===== src/rtl/dataout_buf_0.sv =====
// dataout_buf_0 -- transmit-side frame buffer.
// Collects one frame of DEPTH result words, then replays it as DEPTH flits
// {word, seq[3:0]} on a valid/ready stream. It mirrors the datain buffer,
// which strips the low nibble to recover each word.
//
// Ports
//   clk        clock, rising edge
//   RST        synchronous active-high reset
//   wr_valid   result word present on wr_data
//   wr_data    result word (DIN_W)
//   wr_ready   buffer accepts a word (FILL only)
//   out_valid  flit present on dataout (DRAIN only)
//   dataout    {mem[raddr], raddr[3:0]} (DOUT_W)
//   out_ready  downstream accepts the flit
//   full       high while a complete frame is held (DRAIN)
//   done       one-cycle pulse after the last flit is accepted
module dataout_buf_0 #(
  parameter int DEPTH  = 30,
  parameter int AW     = 5,
  parameter int DIN_W  = 16,
  parameter int DOUT_W = 20
) (
  input  logic              clk,
  input  logic              RST,
  input  logic              wr_valid,
  input  logic [DIN_W-1:0]  wr_data,
  output logic              wr_ready,
  output logic              out_valid,
  output logic [DOUT_W-1:0] dataout,
  input  logic              out_ready,
  output logic              full,
  output logic              done
);

  typedef enum logic [1:0] {FILL, DRAIN, DONE} state_t;

  state_t           state, state_nxt;
  logic [DIN_W-1:0] mem [DEPTH];
  logic [AW-1:0]    waddr, raddr;
  logic             wr_fire, rd_fire, wr_last, rd_last;

  assign wr_fire = wr_valid & wr_ready;
  assign rd_fire = out_valid & out_ready;
  assign wr_last = (waddr == AW'(DEPTH-1));
  assign rd_last = (raddr == AW'(DEPTH-1));

  // Flit = stored word plus the low nibble of the read address; the nibble
  // wraps inside a frame, which the receiver tolerates because it drops it.
  assign dataout = {mem[raddr], raddr[3:0]};

  always_comb begin
    state_nxt = state;
    wr_ready  = 1'b0;
    out_valid = 1'b0;
    full      = 1'b0;
    done      = 1'b0;
    case (state)
      FILL: begin
        wr_ready = 1'b1;
        if (wr_fire && wr_last) state_nxt = DRAIN;
      end
      DRAIN: begin
        out_valid = 1'b1;
        full      = 1'b1;
        if (rd_fire && rd_last) state_nxt = DONE;
      end
      DONE: begin
        done      = 1'b1;
        state_nxt = FILL;
      end
      default: state_nxt = FILL;
    endcase
  end

  always_ff @(posedge clk) begin
    if (RST) begin
      state <= FILL;
      waddr <= '0;
      raddr <= '0;
    end else begin
      state <= state_nxt;
      if (wr_fire) waddr <= wr_last ? '0 : waddr + 1'b1;
      if (rd_fire) raddr <= rd_last ? '0 : raddr + 1'b1;
    end
  end

  // Frame storage carries no reset; only valid words are ever read back.
  always_ff @(posedge clk) begin
    if (wr_fire) mem[waddr] <= wr_data;
  end

endmodule


===== config.mk =====
export PLATFORM = asap7
export DESIGN_NAME = dataout_buf_0
export DESIGN_NICKNAME = d
export VERILOG_FILES = /design/src/rtl/dataout_buf_0.sv
export SDC_FILE = /design/constraint.sdc
export NUM_CORES = 1
export LEC_CHECK = 0
export CAP_MARGIN = 10
export CORE_MARGIN = 1
export CORE_UTILIZATION = 40
export CORNER = TC
export DETAILED_ROUTE_END_ITERATION = 8
export DONT_BUFFER_PORTS = 1
export SLEW_MARGIN = 25
export SYNTH_ARGS = -nofsm -noshare
export SYNTH_HDL_FRONTEND = slang
export SYNTH_SLANG_ARGS = --single-unit

===== constraint.sdc =====
# times in ps, capacitances in fF
create_clock -name clk -period 300 [get_ports clk]
set_input_delay 30 -clock clk [delete_from_list [all_inputs] [get_ports clk]]
set_output_delay 30 -clock clk [all_outputs]
set_load 2 [all_outputs]

==> results of run 1 <==
## what timing repair did
item / 4_1_cts / 5_1_grt
setup endpoints to repair: 17 / 61
pin swaps: 10 / 14
hold buffers: 33 / 2
gates cloned: 1 / 11
setup buffers: 6 / 15
gates resized for setup: 23 / 47
hold endpoints to repair: 497 / 5
## flip-flops by register name, summed over array words and instances (netlist names), named ones only
name / flops
raddr: 5
mem: 480
waddr: 5
state: 2
## cell usage in the layout (no fill, tap or decap), types with 2 or more instances in the layout
cell type and count:
AND2x2 11, AND2x4 5, AND3x1 40, AND4x2 4, AND5x1 3, AND5x2 3
AO21x1 321, AO221x1 17, AO33x2 48, AOI21x1 3, BUFx10 8, BUFx12f 22
BUFx16f 27, BUFx2 43, BUFx24 4, BUFx3 77, BUFx4 2, BUFx4f 9
BUFx6f 52, BUFx8 4, DFFHQNx1 495, INVx1 128, INVx3 3, INVx8 2
NAND2x1 499, NAND2x2 6, NOR2x1 270, OA211x2 112, OA21x2 225, OAI21x1 33
OR2x2 42, OR3x1 10, OR4x1 37, XNOR2x2 3
## worst max-delay path by stage
| stage | to | slack [ps] | depth (start not counted) |
|---|---|---|---|
| after floorplan | mem[13][10]$_DFFE_PP_ | 12 | 6 |
| after global placement | dataout[19] | -40 | 7 |
| after detailed placement | dataout[19] | -34 | 7 |
| after CTS | dataout[14] | -143 | 6 |
| after global routing | dataout[11] | -150 | 8 |
| final | dataout[12] | -142 | 8 |
## worst max-delay path, stage by stage (launching register included)
cell,delay [ps]
DFFHQNx3,74
BUFx6f,28
INVx8,14
BUFx12f,20
BUFx12f,17
NAND2x1,9
OA211x2,40
OR4x1,47
OA211x2,53
## routing by layer
layer | up-vias | part of all wire [%] | GRT usage [%]
M1 | 8526 | - | -
M2 | 12600 | 42 | 23.7
M3 | 1117 | 48 | 19.0
M4 | 90 | 8.7 | 1.91
M5 | 2 | 1.1 | 0.962
M6 | 0 | 0.025 | 0
M7 | - | 0 | 0
## cell usage after synthesis, types with 2 or more instances
library cell  instances  area, µm²
OR2x2                42       3.67
INVx2                 2      0.117
BUFx4f                4      0.467
AO33x2               48       7.00
AND2x2               16       1.40
NAND2x1             504       44.1
OR4x1                37       3.78
XNOR2x2               3      0.481
AND5x2                3      0.875
BUFx3                56       4.90
DFFHQNx1            497        145
AO21x1              321       28.1
OR3x1                10      0.875
BUFx2               169       12.3
OA21x2              225       23.0
INVx1               128       5.60
AO221x1              17       2.48
INVx3                 2      0.146
OAI21x1              33       3.85
OA211x2             112       13.1
NOR2x1              271       23.7
BUFx6f               11       1.60
AND5x1                3      0.350
AND3x1               41       3.59
AOI21x1               3      0.350
AND4x2                4      0.467
## final cells by class
type | count | area, µm² | area share, %
repair buffers | 202 | 25.4 | 7.10
multi-input cells | 1696 | 162 | 45.3
well taps | 266 | 7.76 | 2.17
flip-flops and latches | 497 | 145 | 40.5
clock inverters | 2 | 0.219 | 0.0611
inverters | 132 | 5.95 | 1.66
clock buffers | 46 | 11.8 | 3.29
## per-stage QoR
| stage | cells | util [%] | setup slack (ps) | cell area [µm²] | setup TNS (ps) |
|---|---|---|---|---|---|
| 6_report | 2841 | 43.6 | -142 | 358 | -2169 |
| 5_1_grt | 2841 | 43.6 | -150 | 358 | -2325 |
| 4_1_cts | 2813 | 42.9 | -143 | 353 | -2221 |
| 3_5_place_dp | 2727 | 40.9 | -34.2 | 336 | -487 |
| 3_3_place_gp | 2727 | 40.9 | -39.8 | 336 | -540 |
| 2_1_floorplan | 2565 | - | 11.6 | 332 | 0 |
## power by group
part	leakage (µW)	switching, µW	internal, µW	total, µW
combinational	0.262	196	251	447
clock	0.0185	687	825	1510
sequential	0.107	121	2210	2340
## logic make-up after synthesis
logic type                share of synthesized area [%]
xor gates and xnor gates                          0.145
DFF                                                43.7
and+or+nand+nor                                    25.1
AOI/OAI and AO/OA                                  23.5
buffers and inverters                              7.59
==> metrics.md, run 1 <==
| Metric | Value |
|---|---|
| Clock tree from TritonCTS | `built` |
| Post-synthesis instance total | `2565` |
| Starting density of the core | `40.3%` |
| WL final | `7.87 mm` |
| Total die area | `948 µm²` |
| CTS HTree Levels | `1` |
| Fraction of registers with async set/reset | `0%` |
| Result of the run | `complete, but fails checks` |
| Final hold violations | `0` |
| Period minus WS final | `442 ps` |
| WL M4 | `688 µm` |
| Post-route setup slack | `-142 ps` |
| Area growth syn-to-layout | `8.05%` |
| Nets | `2576` |
| Clock tree buffer depth | `3` |
| Post-Syn Area | `332 µm²` |
| I/O pin count | `44` |
| Number of warnings printed during yosys synthesis | `1` |
| Detailed router's first-iteration violation count | `687` |
| Average wire per cell in the routed design | `2.77 µm` |
| DIE WIDTH | `30.8 µm` |
| Fmax | `2260 MHz` |
| Worst-case hold path end point | `mem[1][4]$_DFFE_PP_` |
| Number of violations of the max-capacitance limit | `0` |
| R2R Path Start | `state[0]$_SDFFE_PP0P_` |
| M3 layer wire length in the routed design | `3.77 mm` |
| Fillers | `3825` |
| Part of the cycle the worst path needs | `147%` |
| Final count of pins violating max slew | `0` |
| Total DRC errors in the routed layout | `0` |
| Global-route wire length before repair | `11.3 mm` |
| Worst-skew pair later-pin latency | `103 ps` |
| Total clock buffers created by CTS | `27` |
| Number of vias per cell after detailed routing | `7.85` |
| Worst endpoint data arrival time | `412 ps` |
| Final antenna-violating net count | `0` |
| Vias in the first global route | `19100` |
| Last weighted congestion value of the routability-driven placer | `0.592` |
| Hold Startpoint | `wr_data[4]` |
| Critical path launch point type | `register` |
| Total routing usage reported by global routing | `9.40%` |
| Sum of overflow across all layers after global routing | `0` |
| HPWL reported at the end of detailed placement | `5.14 mm` |
| Min Hold Slack | `5.12 ps` |
| Number of inserted diodes | `0` |
| Synthesized netlist net count | `2585` |
| Crit Path Category | `register to output pin` |
| Routed length on M2 | `3.33 mm` |
| Root buf cell | `BUFx8` |
| LEAKAGE | `0.388 µW` |
| Most used flip-flop cell after synthesis | `DFFHQNx1` |
| Number of cells on the worst hold path | `2` |
| Slew @ Worst Pin | `184 ps` |
| Flops & latches, synth | `497` |
| Power per standard cell area | `12000 nW/µm²` |
| Clk slew on worst S/H paths | `18 ps` |
| Endpoint type of the worst setup path | `output pin` |
| Logic depth of the worst register-to-register path | `6` |
| Layout cell share with drive strength beyond 1 | `27.9%` |
| Worst vdd rail ir drop | `5.62 mV` |
| CP Max Fanout | `8` |
| Unrepaired setup endpoints after global routing | `yes` |
| Final total power | `4290 µW` |
| Row count | `106` |
| Reg2Reg Setup Slack | `2 ps` |
| Num Clock Sinks | `497` |
| Sequential element share of the synthesized area | `43.7%` |
| Violations in the final reports | `setup timing` |
| Setup-failing EPs final | `16` |
| Routed vias | `22300` |
| Syn_area_per_cell | `0.129 µm²` |
| Path class of the lowest-slack min-delay path | `input pin to register` |
| Vertical die dimension | `30.8 µm` |
| Endpoint of the most critical register-to-register path | `mem[2][5]$_DFFE_PP_` |
| Required arrival time at the worst endpoint | `270 ps` |
| First-pass DRT Iterations | `4` |
| Total core area | `822 µm²` |
| Number of unique standard cell types used by synthesis | `29` |
| Maximum clock skew at final layout | `12.6 ps` |
| Headroom to the max-slew limit | `42.5%` |
| Total of buffers placed on input and output ports | `0` |
| Maximum number of pins on one net before global-route repair | `39` |
(Power assumes the default switching activity.)
==> run 2: changes to the inputs <==
--- a/config.mk
+++ b/config.mk
@@ -9,6 +9,7 @@
 export CORE_MARGIN = 1
 export CORE_UTILIZATION = 40
 export CORNER = TC
+export CTS_BUF_LIST = BUFx8_ASAP7_75t_R
 export DETAILED_ROUTE_END_ITERATION = 8
 export DONT_BUFFER_PORTS = 1
 export SLEW_MARGIN = 25
==> constraint.sdc (replaced) <==
# times in ps, capacitances in fF
create_clock -name clk -period 300 [get_ports clk]
set_input_delay 60 -clock clk [delete_from_list [all_inputs] [get_ports clk]]
set_output_delay 60 -clock clk [all_outputs]
set_load 2 [all_outputs]
==> run 2 against run 1 <==
  * The run still ends with setup timing unresolved
  * Clock power grew 7%
  * Total power grew 2.9%
  * Sequential power is essentially flat
  * Non-clock buffer count shrank 15
  * Clock-buffer cell count grew 33
  * Hold slack gained 1.8 ps
  * Utilization grew 0.29 points
  * Cell count grew 1.6%
  * Critical endpoint is now dataout[15]
==> metrics.md, run 2 (same netlist as run 1, synthesis figures left out) <==
| Metric | Value |
|---|---|
| Routed vias | `22700` |
| Worst-skew pair later-pin latency | `91 ps` |
| WL final | `8.01 mm` |
| Internal power | `3380 µW` |
| Detailed router's first-iteration violation count | `504` |
| I/O pin count | `44` |
| Final hold violations | `0` |
| Required arrival time at the worst endpoint | `240 ps` |
| Clock tree buffer depth | `3` |
| Power per standard cell area | `12300 nW/µm²` |
| Total of buffers placed on input and output ports | `0` |
| Share of power burned in the clock network | `36.6%` |
| End-of-flow core utilization | `43.9%` |
| Part of the cycle the worst path needs | `155%` |
| Path class of the lowest-slack min-delay path | `input pin to register` |
| Num Clock Sinks | `497` |
| Switching power | `1040 µW` |
| Final antenna-violating net count | `0` |
| HPWL reported at the end of detailed placement | `5.05 mm` |
| Slew @ Worst Pin | `179 ps` |
| Maximum clock skew at final layout | `6.53 ps` |
| Final total negative setup slack | `-2541 ps` |
| First-pass DRT Iterations | `4` |
| Number of flip-flops in the largest register | `480` |
| Total routing usage reported by global routing | `9.75%` |
| Starting density of the core | `40.3%` |
| LEAKAGE | `0.388 µW` |
| Clock tree from TritonCTS | `built` |
| Endpoint type of the worst setup path | `output pin` |
| Number of violations of the max-capacitance limit | `0` |
| Vias in the first global route | `19300` |
| Layout cell share with drive strength beyond 1 | `28.5%` |
| CP Max Fanout | `23` |
| Critical path launch point type | `register` |
| Combined flip-flop and latch cell area | `145 µm²` |
| Result of the run | `complete, but fails checks` |
| Total core area | `822 µm²` |
| Root buf cell | `BUFx8` |
| Total clock buffers created by CTS | `59` |
| Average wire per cell in the routed design | `2.77 µm` |
| Post-route setup slack | `-165 ps` |
| Area used by multi-input combinational logic | `162 µm²` |
| Number of cells on the worst hold path | `3` |
| Biggest registers after layout | `mem x480, raddr x5, waddr x5` |
| Worst vdd rail ir drop | `3.84 mV` |
| Commonest non-fill, non-tap cell in the layout | `NAND2x1` |
| Global-route wire length before repair | `11.6 mm` |
| Clk slew on worst S/H paths | `16 ps` |
| Number of vias per cell after detailed routing | `7.85` |
| Fillers | `3771` |
| Logic depth of the worst register-to-register path | `7` |
| DIE WIDTH | `30.8 µm` |
| Sum of overflow across all layers after global routing | `0` |
| Area growth syn-to-layout | `8.77%` |
| Fmax | `2150 MHz` |
| Sequential fraction of design power | `53.1%` |
| Switching power share of the total | `23.5%` |
| Final total power | `4420 µW` |
| Total die area | `948 µm²` |
| Crit Path Category | `register to output pin` |
| Nets | `2595` |
| Headroom to the max-slew limit | `44.1%` |
| Row count | `106` |
| Unrepaired setup endpoints after global routing | `yes` |
| CTS HTree Levels | `2` |
| Commonest cells after routing, fill and taps aside | `NAND2x1, DFFHQNx1, AO21x1` |
| Combinational group share of total power | `10.3%` |
| Total DRC errors in the routed layout | `0` |
| Period minus WS final | `465 ps` |
| Worst endpoint data arrival time | `405 ps` |
| Setup-failing EPs final | `16` |
| Vertical die dimension | `30.8 µm` |
| Violations in the final reports | `setup timing` |
| Maximum number of pins on one net before global-route repair | `39` |
| Register ranked first by flip-flop count | `mem` |
| Number of inserted diodes | `0` |
| Last weighted congestion value of the routability-driven placer | `0.595` |
| Final count of pins violating max slew | `0` |
| Min Hold Slack | `6.92 ps` |
-- run 2: metrics by stage --
step	std cells	area (µm²)	setup slack [ps]
CTS	2871	358	-159
global route	2887	361	-172
finish	2887	361	-165
global placement	2722	335	-69.2
detailed placement	2722	335	-67.4
floorplan	2565	335	-5.46
-- run 2: area by class of cell --
cell class | instances | share of cell area (%)
clock inverter | 28 | 0.465
clock buffer | 79 | 3.83
tap | 266 | 2.15
multi-input combinational | 1696 | 44.9
sequential | 497 | 40.2
timing repair buffer | 187 | 6.70
inverter | 132 | 1.66
timing repair inverter | 2 | 0.0485
-- run 2: what timing repair did --
item,4_1_cts,5_1_grt
resized for setup,61,27
hold buffers,26,0
cloned,9,11
endpoints found under the setup margin,18,37
setup buffers,7,5
endpoints found under the hold margin,489,0
pin swaps,19,22
-- run 2: path summary, 6_finish.rpt --
kind | start | endpoint | slack [ps]
setup / recovery | register | dataout[15] | -165
setup reg to reg | state[0]$_SDFFE_PP0P_ | mem[1][12]$_DFFE_PP_ | 7
hold / removal | RST | state[0]$_SDFFE_PP0P_ | 7
hold reg to reg | raddr[3]$_SDFFE_PP0P_ | register | 61
-- run 2: critical path, cell delays in order, from the launching register on --
cell      delay [ps]
DFFHQNx3          83
BUFx12f           29
BUFx3             22
BUFx12f           20
OA211x2           37
AO21x1            22
AO221x1           37
OA211x2           45
-- run 2: layer usage --
layer	wire (µm)	vias up	GRT usage (%)
M1	-	8591	-
M2	3260	12700	23.7
M3	3780	1191	19.2
M4	789	148	2.90
M5	182	0	1.67
M6	0	0	0
M7	0	-	0
-- run 2: power by group through the flow --
stage	Combinational, µW	Clock (µW)	Sequential [µW]
CTS	452	1630	2350
global route	476	1700	2350
global placement	402	0	2410
detailed placement	406	0	2400
finish	453	1620	2350
floorplan	393	0	2390
==> run 3: changes to the inputs <==
--- a/config.mk
+++ b/config.mk
@@ -12,6 +12,7 @@
 export CTS_BUF_LIST = BUFx8_ASAP7_75t_R
 export DETAILED_ROUTE_END_ITERATION = 8
 export DONT_BUFFER_PORTS = 1
+export SETUP_SLACK_MARGIN = 40.0
 export SLEW_MARGIN = 25
 export SYNTH_ARGS = -nofsm -noshare
 export SYNTH_HDL_FRONTEND = slang
==> run 3 against run 2 <==
  * The run still ends with setup timing unresolved
  * Register-to-register slack got worse by 11 ps
  * Clock-buffer cell count fell by 4
  * Cell count rose by 4.4%
  * Total power rose by 2.1%
  * Utilization rose by 5.6 points
  * Clock power barely moved
  * Sequential power barely moved
  * Die area did not move
  * Via count rose by 8.0%
  * Sequential share of layout area fell by 4.6 points
==> metrics.md, run 3 (same netlist as run 1, synthesis figures left out) <==
| Metric | Value |
|---|---|
| Result of the run | `complete, but fails checks` |
| Violations in the final reports | `setup timing` |
| Worst vdd rail ir drop | `4.06 mV` |
| Maximum number of pins on one net before global-route repair | `35` |
| Power per standard cell area | `11100 nW/µm²` |
| Fillers | `3768` |
| Fraction of M2 tracks used by global routing | `26.1%` |
| Average wire per cell in the routed design | `3.13 µm` |
| First-pass DRT Iterations | `4` |
| LEAKAGE | `0.492 µW` |
| Total DRC errors in the routed layout | `0` |
| Total routing usage reported by global routing | `11.1%` |
| Delay of the slowest cell on the worst path | `77 ps` |
| Register ranked first by flip-flop count | `mem` |
| Number of flip-flops in the largest register | `480` |
| Period minus WS final | `459 ps` |
| Number of vias per cell after detailed routing | `8.12` |
| Global-route wire length before repair | `13.0 mm` |
| Num Clock Sinks | `497` |
| Pre-CTS setup slack | `-64.0 ps` |
| Worst-skew pair later-pin latency | `94 ps` |
| Global Route M4 Usage | `2.34%` |
| I/O pin count | `44` |
| Vias in the first global route | `20800` |
| Area growth syn-to-layout | `22.7%` |
| Detailed router's first-iteration violation count | `591` |
| Routing usage on M3 | `23.6%` |
| Required arrival time at the worst endpoint | `240 ps` |
| Clk slew on worst S/H paths | `16 ps` |
| WL final | `9.43 mm` |
| Clock tree from TritonCTS | `built` |
| DIE WIDTH | `30.8 µm` |
| CP Max Fanout | `7` |
| Commonest cells after routing, fill and taps aside | `DFFHQNx1, AO21x1, NAND2x1` |
| Last weighted congestion value of the routability-driven placer | `0.588` |
| Min Hold Slack | `7.59 ps` |
| Headroom to the max-slew limit | `45.3%` |
| Slew @ Worst Pin | `175 ps` |
| Total of buffers placed on input and output ports | `0` |
| Number of violations of the max-capacitance limit | `0` |
| Post-route setup slack | `-159 ps` |
| Clock tree buffer depth | `3` |
| Number of non-filler instances in the completed layout | `3013` |
| Most used routing layer in global routing | `M2` |
| Crit Path Category | `register to output pin` |
| Routed vias | `24500` |
| Nets | `2723` |
| Biggest registers after layout | `mem x480, raddr x5, waddr x5` |
| Worst endpoint data arrival time | `399 ps` |
| Final count of pins violating max slew | `0` |
| Part of the cycle the worst path needs | `153%` |
| Final hold violations | `0` |
| Cell at the slowest stage of the critical path | `DFFHQNx3` |
| Number of inserted diodes | `0` |
| Fmax | `2180 MHz` |
| Endpoint type of the worst setup path | `output pin` |
| Sum of overflow across all layers after global routing | `0` |
| Critical path launch point type | `register` |
| Total die area | `948 µm²` |
| Setup-failing EPs final | `25` |
| Path class of the lowest-slack min-delay path | `input pin to register` |
| Sequence of cells on the critical path | `BUFx12f -> INVx5 -> BUFx4f -> NAND2x1 -> AO33x2 -> OR4x1 -> OA211x2` |
| Maximum clock skew at final layout | `9.08 ps` |
| Inst Count DP | `2739` |
| Total clock buffers created by CTS | `59` |
| Layout cell share with drive strength beyond 1 | `44.6%` |
| Root buf cell | `BUFx8` |
| Unrepaired setup endpoints after global routing | `yes` |
| Total core area | `822 µm²` |
| Row count | `106` |
| HPWL reported at the end of detailed placement | `5.23 mm` |
| CTS HTree Levels | `2` |
| Final antenna-violating net count | `0` |
| Vertical die dimension | `30.8 µm` |
| Commonest non-fill, non-tap cell in the layout | `DFFHQNx1` |
| Starting density of the core | `40.3%` |
run 3: layout make-up:
type | count | area, µm² | share of cell area, %
clock buffer | 75 | 13.1 | 3.23
clock inverter | 30 | 1.87 | 0.459
inverter | 132 | 6.18 | 1.52
multi-input combinational | 1697 | 184 | 45.2
sequential | 497 | 145 | 35.7
tap | 266 | 7.76 | 1.91
timing repair buffer | 315 | 48.8 | 12.0
timing repair inverter | 1 | 0.102 | 0.0251
run 3: per-layer routing:
metal | wire (µm) | part of all wire, % | up-vias
M7 | 0 | 0 | -
M6 | 0 | 0 | 0
M5 | 203 | 2.2 | 0
M4 | 906 | 9.6 | 181
M3 | 4790 | 51 | 1538
M2 | 3530 | 37 | 13900
M1 | - | - | 8846
run 3: power breakdown:
| group | internal [µW] | total, µW | switching (µW) |
|---|---|---|---|
| logic | 313 | 533 | 220 |
| clock network | 866 | 1600 | 730 |
| registers | 2220 | 2380 | 161 |
| total | 3400 | 4510 | 1110 |
run 3: worst paths after layout:
kind / start / end / slack, ps / cells after the start
hold / removal: wr_data[13] / mem[9][13]$_DFFE_PP_ / 8 / 3
setup / recovery: register / dataout[18] / -159 / 7
hold reg to reg: raddr[3]$_SDFFE_PP0P_ / register / 57 / 1
setup reg to reg: state[1]$_SDFFE_PP0P_ / mem[2][2]$_DFFE_PP_ / -3 / 9
run 3: what timing repair did:
| item | CTS | global route |
|---|---|---|
| setup endpoints to repair | 452 | 500 |
| resized for setup | 403 | 332 |
| endpoints found under the hold margin | 487 | 0 |
| pin swaps | 38 | 43 |
| setup buffers | 36 | 24 |
| hold buffers | 25 | 0 |
| gates cloned | 56 | 28 |
run 3: through the flow:
step                      cell area, µm²  utilization [%]  total power [µW]  TNS (ps)
after floorplan                      337                -              2790     -84.0
after global placement               338             41.1              2810      -921
after detailed placement             338             41.1              2810      -948
after CTS                            384             46.7              4450     -2470
after global routing                 407             49.5              4610     -2785
final                                407             49.5              4510     -2498
run 3: worst max-delay path: cells and delay by family (launching register included):
kind	cells	cell delay (ps)
AOI/OAI and AO/OA	2	95
and+or+nand+nor	2	58
DFF	1	77
buffers and inverters	3	69
